<file path="src/rtl/apb_rr_master.sv">
// APB master shared by NUM_REQ requesters through a round-robin arbiter.
// Runs the SETUP/ACCESS sequence and aborts an ACCESS that stalls past TIMEOUT cycles.
module apb_rr_master #(
  parameter int NUM_REQ = 4,
  parameter int ADDR_W  = 8,
  parameter int DATA_W  = 32,
  parameter int TIMEOUT = 16
) (
  input  logic                      pclk,
  input  logic                      presetn,
  input  logic [NUM_REQ-1:0]        req_valid,
  input  logic [NUM_REQ-1:0]        req_write,
  input  logic [NUM_REQ*ADDR_W-1:0] req_addr,
  input  logic [NUM_REQ*DATA_W-1:0] req_wdata,
  output logic [NUM_REQ-1:0]        req_grant,
  output logic [NUM_REQ-1:0]        rsp_valid,
  output logic [DATA_W-1:0]         rsp_rdata,
  output logic                      rsp_err,
  output logic                      psel,
  output logic                      penable,
  output logic                      pwrite,
  output logic [ADDR_W-1:0]         paddr,
  output logic [DATA_W-1:0]         pwdata,
  input  logic [DATA_W-1:0]         prdata,
  input  logic                      pready,
  input  logic                      pslverr,
  output logic [1:0]                dbg_state
);

  localparam int RR_W   = (NUM_REQ > 1) ? $clog2(NUM_REQ) : 1;
  localparam int WAIT_W = $clog2(TIMEOUT + 1);

  // Handshake: a requester holds req_valid and payload until its one-cycle
  // req_grant pulse; completion is a one-cycle rsp_valid pulse carrying
  // rsp_rdata/rsp_err. The APB side uses plain psel/penable/pready.
  typedef enum logic [1:0] {IDLE = 2'd0, SETUP = 2'd1, ACCESS = 2'd2} state_t;

  state_t              state_q, state_d;
  logic [RR_W-1:0]     rr_q, rr_d;
  logic [RR_W-1:0]     sel_q, sel_d;
  logic [WAIT_W-1:0]   wait_q, wait_d;
  logic                psel_q, psel_d, penable_q, penable_d, pwrite_q, pwrite_d;
  logic [ADDR_W-1:0]   paddr_q, paddr_d;
  logic [DATA_W-1:0]   pwdata_q, pwdata_d;
  logic [NUM_REQ-1:0]  grant_q, grant_d, rsp_valid_q, rsp_valid_d;
  logic [DATA_W-1:0]   rsp_rdata_q, rsp_rdata_d;
  logic                rsp_err_q, rsp_err_d;
  logic                pick_found;
  logic [RR_W-1:0]     pick_idx;

  // First requesting index at or after rr_q, wrapping around.
  always_comb begin
    pick_found = 1'b0;
    pick_idx   = '0;
    for (int i = 0; i < NUM_REQ; i++) begin
      if (!pick_found && req_valid[(int'(rr_q) + i) % NUM_REQ]) begin
        pick_found = 1'b1;
        pick_idx   = RR_W'((int'(rr_q) + i) % NUM_REQ);
      end
    end
  end

  always_comb begin
    state_d     = state_q;
    rr_d        = rr_q;
    sel_d       = sel_q;
    wait_d      = wait_q;
    psel_d      = psel_q;
    penable_d   = penable_q;
    pwrite_d    = pwrite_q;
    paddr_d     = paddr_q;
    pwdata_d    = pwdata_q;
    grant_d     = '0;
    rsp_valid_d = '0;
    rsp_rdata_d = rsp_rdata_q;
    rsp_err_d   = rsp_err_q;
    case (state_q)
      IDLE: begin
        psel_d    = 1'b0;
        penable_d = 1'b0;
        pwrite_d  = 1'b0;
        if (pick_found) begin
          sel_d    = pick_idx;
          grant_d  = NUM_REQ'(1) << pick_idx;
          paddr_d  = req_addr[int'(pick_idx)*ADDR_W +: ADDR_W];
          pwdata_d = req_wdata[int'(pick_idx)*DATA_W +: DATA_W];
          pwrite_d = req_write[pick_idx];
          psel_d   = 1'b1;
          rr_d     = (pick_idx == RR_W'(NUM_REQ - 1)) ? '0 : pick_idx + 1'b1;
          state_d  = SETUP;
        end
      end
      SETUP: begin
        penable_d = 1'b1;
        wait_d    = '0;
        state_d   = ACCESS;
      end
      ACCESS: begin
        if (pready) begin
          psel_d      = 1'b0;
          penable_d   = 1'b0;
          pwrite_d    = 1'b0;
          rsp_valid_d = NUM_REQ'(1) << sel_q;
          rsp_err_d   = pslverr;
          rsp_rdata_d = pwrite_q ? '0 : prdata;
          state_d     = IDLE;
        end else if (wait_q == WAIT_W'(TIMEOUT - 1)) begin
          // Slave never answered: release the bus and report an error.
          psel_d      = 1'b0;
          penable_d   = 1'b0;
          pwrite_d    = 1'b0;
          rsp_valid_d = NUM_REQ'(1) << sel_q;
          rsp_err_d   = 1'b1;
          rsp_rdata_d = '0;
          state_d     = IDLE;
        end else begin
          wait_d = wait_q + 1'b1;
        end
      end
      default: state_d = IDLE;
    endcase
  end

  always_ff @(posedge pclk) begin
    if (!presetn) begin
      state_q     <= IDLE;
      rr_q        <= '0;
      sel_q       <= '0;
      wait_q      <= '0;
      psel_q      <= 1'b0;
      penable_q   <= 1'b0;
      pwrite_q    <= 1'b0;
      paddr_q     <= '0;
      pwdata_q    <= '0;
      grant_q     <= '0;
      rsp_valid_q <= '0;
      rsp_rdata_q <= '0;
      rsp_err_q   <= 1'b0;
    end else begin
      state_q     <= state_d;
      rr_q        <= rr_d;
      sel_q       <= sel_d;
      wait_q      <= wait_d;
      psel_q      <= psel_d;
      penable_q   <= penable_d;
      pwrite_q    <= pwrite_d;
      paddr_q     <= paddr_d;
      pwdata_q    <= pwdata_d;
      grant_q     <= grant_d;
      rsp_valid_q <= rsp_valid_d;
      rsp_rdata_q <= rsp_rdata_d;
      rsp_err_q   <= rsp_err_d;
    end
  end

  assign req_grant = grant_q;
  assign rsp_valid = rsp_valid_q;
  assign rsp_rdata = rsp_rdata_q;
  assign rsp_err   = rsp_err_q;
  assign psel      = psel_q;
  assign penable   = penable_q;
  assign pwrite    = pwrite_q;
  assign paddr     = paddr_q;
  assign pwdata    = pwdata_q;
  assign dbg_state = state_q;

endmodule
</file>
<file path="config.mk">
export PLATFORM = asap7
export DESIGN_NAME = apb_rr_master
export DESIGN_NICKNAME = d
export VERILOG_FILES = /design/src/rtl/apb_rr_master.sv
export SDC_FILE = /design/constraint.sdc
export NUM_CORES = 1
export LEC_CHECK = 0
export BUFFER_PORTS_ARGS = -buffer_cell BUFx2_ASAP7_75t_R
export CAP_MARGIN = 20
export CELL_PAD_IN_SITES_DETAIL_PLACEMENT = 0
export CELL_PAD_IN_SITES_GLOBAL_PLACEMENT = 1
export CORE_ASPECT_RATIO = 0.7
export CORE_MARGIN = 1
export CORE_UTILIZATION = 30
export CORNER = TC
export CTS_BUF_LIST = BUFx16f_ASAP7_75t_R
export DETAILED_ROUTE_END_ITERATION = 6
export GPL_TIMING_DRIVEN = 0
export PLACE_DENSITY = 0.85
export SLEW_MARGIN = 5
export SYNTH_ARGS = -nofsm -noshare
export SYNTH_HDL_FRONTEND = slang
export SYNTH_SLANG_ARGS = --single-unit
export TNS_END_PERCENT = 1
</file>
<file path="constraint.sdc">
# times in ps, capacitances in fF
create_clock -name pclk -period 400 [get_ports pclk]
set_clock_uncertainty 15 [all_clocks]
set_input_delay 60 -clock pclk [delete_from_list [all_inputs] [get_ports pclk]]
set_output_delay 60 -clock pclk [all_outputs]
set_load 5 [all_outputs]
</file>
# Yosys cells after proc, flatten, opt, wreduce, memory -nomap -nowiden
# Cells that the tools add are included.
# word_totals
elab_cells,103
inputBits,204
ff_bits,95
output_inout_bits,86
# op_classes
n_eq_ne,8
magnitude_cmp,5
n_mux,43
shift,4
add_sub_neg,5
n_reduce_logical,22
bitwise,3
# ops
operator,count
indexed part select 128 x 8 -> 32 bit,1
two-way mux 32 bit,3
indexed part select 32 x 6 -> 8 bit,1
two-way mux 1 bit,18
two-way mux 2 bit,8
"less-than comparator 3 x 4 -> 1 bit, second input constant",3
AND reduction 2 bit,6
binary-select mux 1 bit (select 2 bit),5
two-way mux 5 bit,2
one-hot mux 5 bit (2 select lines),1
two-way mux 4 bit,2
"left shift 1 x 2 -> 4 bit, first input constant",2
"less-than comparator 2 x 3 -> 1 bit, second input constant",2
"inequality test 2 bit, second input constant",3
one-hot mux 2 bit (3 select lines),1
AND reduction 3 bit,2
nonzero test 2 bit,3
OR reduction 2 bit,3
"adder 5 x 1 -> 5 bit, second input constant",1
"equality test 5 x 4 -> 1 bit, second input constant",1
"adder 2 x 1 -> 2 bit, second input constant",2
"adder 2 bit, second input constant",2
"equality test 2 bit, second input constant",2
one-hot mux 1 bit (2 select lines),2
other kinds (8),14

# Logic depth before layout (Yosys ltp)
# logic_depth
depth_word,18
depth_mapped,8
mapped_depth_nobuf,6

# Worst setup path after synthesis
# OpenSTA, ideal clock, no wires.
# synth_timing
path_kind,reg2reg
from,register rr_q[1]
to,"register paddr_q[1], in the netlist paddr[1]"
path_buffers,3
path_stages_with_launch,9
path_slack_ps,91.2
required_ps,364.5
period_less_slack_ps,308.8
arrival_ps,273.4
setup_ps,20.5
cell_sequence,DFFHQNx1 > INVx1 > AO21x1 > AO221x1 > BUFx2 > BUFx3 > BUFx2 > AO21x1 > AO221x1
# synth_via
elab_chain_len,13
elab_cells_between_ends,30
classes_between,add/sub (3); shift (1); mux (19); reduce/logical (7)
# synth_lines
element,line_no,text
"start, declared",39,"logic [RR_W-1:0] rr_q, rr_d;"
"start signal, assigned",141,rr_q <= rr_d;
adder 2 x 1 -> 2 bit / binary-select mux 1 bit (select 2 bit) (equally long branches),"56, 58",
binary-select mux 1 bit (select 2 bit) / two-way mux 1 bit (equally long branches),56,if (!pick_found && req_valid[(int'(rr_q) + i) % NUM_REQ]) begin
two-way mux 1 bit (not written as such),56,
two-way mux 1 bit (not written as such) / zero test 1 bit (equally long branches),56,
logical AND 1 bit,56,
two-way mux 1 bit,56,
zero test 1 bit,56,
logical AND 1 bit,56,
two-way mux 1 bit,56,
zero test 1 bit,56,
logical AND 1 bit,56,
two-way mux 2 bit / two-way mux 1 bit (equally long branches),56,
indexed part select 32 x 6 -> 8 bit / AND reduction 2 bit (equally long branches),-,
"end signal, assigned",147,paddr_q <= paddr_d;
"end, declared",43,"logic [ADDR_W-1:0] paddr_q, paddr_d;"
# Parallel ways exist; a longest one is shown, timed or not. The select of a mux whose other input is x is not followed.
# A chain may end at the register's enable or synchronous reset.

# Final worst setup path
# layout_timing
from,register rr_q[1]
to,"register pwdata_q[28], in the netlist pwdata[28]"
# layout_via
elab_chain_len,13
elab_cells_between_ends,30
classes_between,add/sub (3); shift (1); mux (19); reduce/logical (7)
# layout_lines
element,line_no,text
adder 2 x 1 -> 2 bit / binary-select mux 1 bit (select 2 bit) (equally long branches),"56, 58",
binary-select mux 1 bit (select 2 bit) / two-way mux 1 bit (equally long branches),56,
two-way mux 1 bit (not written as such),56,
two-way mux 1 bit (not written as such) / zero test 1 bit (equally long branches),56,
logical AND 1 bit,56,
two-way mux 1 bit,56,
zero test 1 bit,56,
logical AND 1 bit,56,
two-way mux 1 bit,56,
zero test 1 bit,56,
logical AND 1 bit,56,
two-way mux 2 bit / two-way mux 1 bit (equally long branches),56,
indexed part select 128 x 8 -> 32 bit / AND reduction 2 bit (equally long branches),-,
"end signal, assigned",148,pwdata_q <= pwdata_d;
"end, declared",44,"logic [DATA_W-1:0] pwdata_q, pwdata_d;"
# Parallel ways exist; a longest one is shown, timed or not. The select of a mux whose other input is x is not followed.

==> results_dict.tcl <==
set metrics [dict create \
    die_y_um 15.1 \
    hp-class "input port to flip-flop" \
    top_level_ports 290 \
    via_per_inst 6.81 \
    final-seq-area_um2 27.7 \
    min_period_ps 352 \
    vias 6982 \
    slew_violations 0 \
    final_core_util 0.420 \
    max_stage_delay_ps 64 \
    fp.dieW_um 20.7 \
    crit_required_ps 429 \
    endpoint_kind "flip-flop" \
    portBuffers 288 \
    hold_buffers 0 \
    netlist_instances 626 \
    wirelength_mm 2.32 \
    yosys_warnings 1 \
    synth_area_per_cell_um2 0.117 \
    drive_above_1_share 0.522 \
    cp_data_arrival_time_ps 381 \
    synth_seq_cells 95 \
    crit_buf_inv 3 \
    critPathKind "flip-flop to flip-flop" \
    cp_slowest_cell "DFFHQNx1" \
    fin_crit_sh 0.880 \
    gp_congestion 0.563 \
    postCtsSetupRepairBufs 0 \
    synth_top_cell_area_share 0.377 \
    drcViolationCount 0 \
    rows 48 \
    mappedNetlistNets 830 \
    clock_sinks 95 \
    antenna_left 0 \
    core_um2 242 \
    async_flop_share 0 \
    root_buffer "BUFx16f" \
    nNetsFinal 1129 \
    yosys.area.top_type "DFFHQNx1" \
    powerDensity_nw_per_um2 9800 \
    routedWlPerCell_um 2.26 \
    slew_headroom 0.794 \
    tns_ps 0 \
    track_usage 0.0876 \
    hold_viol_final 0 \
    reg2regPathDepth 8 \
    dieArea_um2 313 \
    cp_top_family "compound AO/OA/AOI/OAI gates" \
    ys_top_cells_by_area "DFFHQNx1 (38%), AO21x1 (7.7%), AND3x1 (7.4%), AND2x2 (6.1%), AO221x1 (5.9%)" \
    drt_iter0_drc 120 \
    fill_cells 1263 \
    insertion_delay_ps 52 \
    maxCapViolations 0 \
    numCtsBuffers 9 \
    multi_input_area_um2 37.7 \
    clk_pin_slew_ps 15 \
    cp_max_fo 10 \
    cts_htree_levels 3 \
    cts_buffer_depth 2 \
    grt_max_degree 20 \
    cts_tree "done" \
    first_pass_iters 3 \
    grt_pass1_wl_mm 3.43 \
    antenna_cells 0 \
    synthFlopType "DFFHQNx1" \
    cp-start-kind "flip-flop" \
    wl_m4_um 342 \
    syn_to_final_growth_pct 38.3 \
    synthDistinctLibCells 27 \
    hold_depth 3 \
    grt_pass1_vias 6582 \
    maxClockFrequency_mhz 2840 \
    wl_m2_um 965 \
    tightestPinTransition_ps 65.9 \
    path_depth 8 \
    rsz0062_at_grt "no" \
    cts_resized 0 \
    ir_drop_uv 3140 \
    route.m3.wl_um 852 \
    grt_remaining_overflow 0 \
    path_cells "AND2x2 > AO21x1 > AO221x1 > BUFx2 > BUFx3 > BUFx2 > AO21x1 > AO221x1" \
    p_leak_uw 0.0946 \
    finalSetupViolCount 0 \
    initial_core_util 0.304 \
    dp_hpwl_mm 1.86 \
    ys_seq_area_frac 0.377 \
    status "complete, no violations" \
    synth_area_um2 73.5 \
]
==> state kept, by name, summed over array words and instances (netlist names) <==
name       count
rr_q           2
dbg_state      2
rsp_rdata     32
paddr          8
penable        1
pwdata        32
sel_q          2
psel           1
pwrite         1
rsp_valid      4
req_grant      4
rsp_err        1
wait_q         5
==> metrics by stage <==
step	power, uW	area [um2]	std cells	setup WS (ps)	hold WS (ps)
after global placement	700	97.3	1010	42.1	44.1
after floorplan	601	73.5	626	91.2	41.6
after detailed placement	700	97.3	1010	41.6	44.1
after CTS	1000	102	1026	52.3	28.7
final	996	102	1026	47.9	29.4
after global routing	1030	102	1026	38.7	28.7
==> cell usage in the layout, fill, tap and decap left out, drive strengths merged <==
cell type | Yosys | routed
AO32 | 21 | 21
OR4 | 24 | 24
AOI21 | 2 | 2
AO222 | 1 | 1
OAI21 | 1 | 1
DFFHQN | 95 | 95
INV | 98 | 102
XNOR2 | 1 | 1
AO21 | 65 | 65
OA211 | 15 | 15
NOR2 | 34 | 34
AND4 | 4 | 4
AND3 | 63 | 63
AO221 | 30 | 30
AOI221 | 1 | 1
OR3 | 3 | 3
NAND2 | 4 | 4
OR2 | 22 | 22
CKINVDC | 0 | 3
NAND3 | 1 | 1
AND2 | 52 | 52
OA21 | 38 | 38
BUF | 51 | 348
==> cells in the mapped netlist, types with 21 or more instances <==
master     n
AND2x2    51
AND3x1    62
AO21x1    65
AO221x1   30
AO32x1    21
BUFx2     48
DFFHQNx1  95
INVx1     98
NOR2x1    34
OA21x2    38
OR2x2     22
OR4x1     24
==> worst paths after layout <==
kind	start	end	slack, ps
setup / recovery	rr_q[1]	pwdata[28]	48
hold / removal	prdata[11]	rsp_rdata[11]	29
setup reg to reg	rr_q[1]	pwdata[28]	48
hold reg to reg	sel_q[1]	rsp_valid[1]	44
==> power by group <==
part / total (uW) / switching [uW] / internal [uW]
Clock: 305 / 136 / 168
Combinational: 344 / 188 / 155
Sequential: 348 / 12.0 / 336
Total: 996 / 336 / 660
==> worst reg2reg max path: cells and delay by family, from the launching register on <==
family	cells	stage delay, ps
compound gates	4	124
buf+inv	3	111
flops	1	64
simple gates	1	31
==> layout make-up <==
class / count / area share
Tap cell: 96 / 0.0275
Inverter: 98 / 0.0422
Buffer: 51 / 0.0379
Timing Repair Buffer: 288 / 0.207
Clock inverter: 7 / 0.0142
Clock buffer: 9 / 0.0284
Multi-Input combinational cell: 382 / 0.371
Sequential cell: 95 / 0.273
==> cells by family (layout without fill, tap and decap cells) <==
family,after synthesis,count (layout),share of synthesized area
AND/OR/NAND/NOR,207,207,0.254
flip-flops,95,95,0.377
XOR/XNOR,1,1,0.00218
buffers and inverters,149,453,0.111
AO/OA/AOI/OAI,174,174,0.257
==> layer usage <==
layer,vias up,share of wire,track usage
M7,-,0,0
M6,0,0,0
M5,0,0.069,0.0377
M4,160,0.15,0.0522
M3,604,0.37,0.137
M2,3469,0.42,0.209
M1,2749,-,-
(Power assumes the default switching activity.)
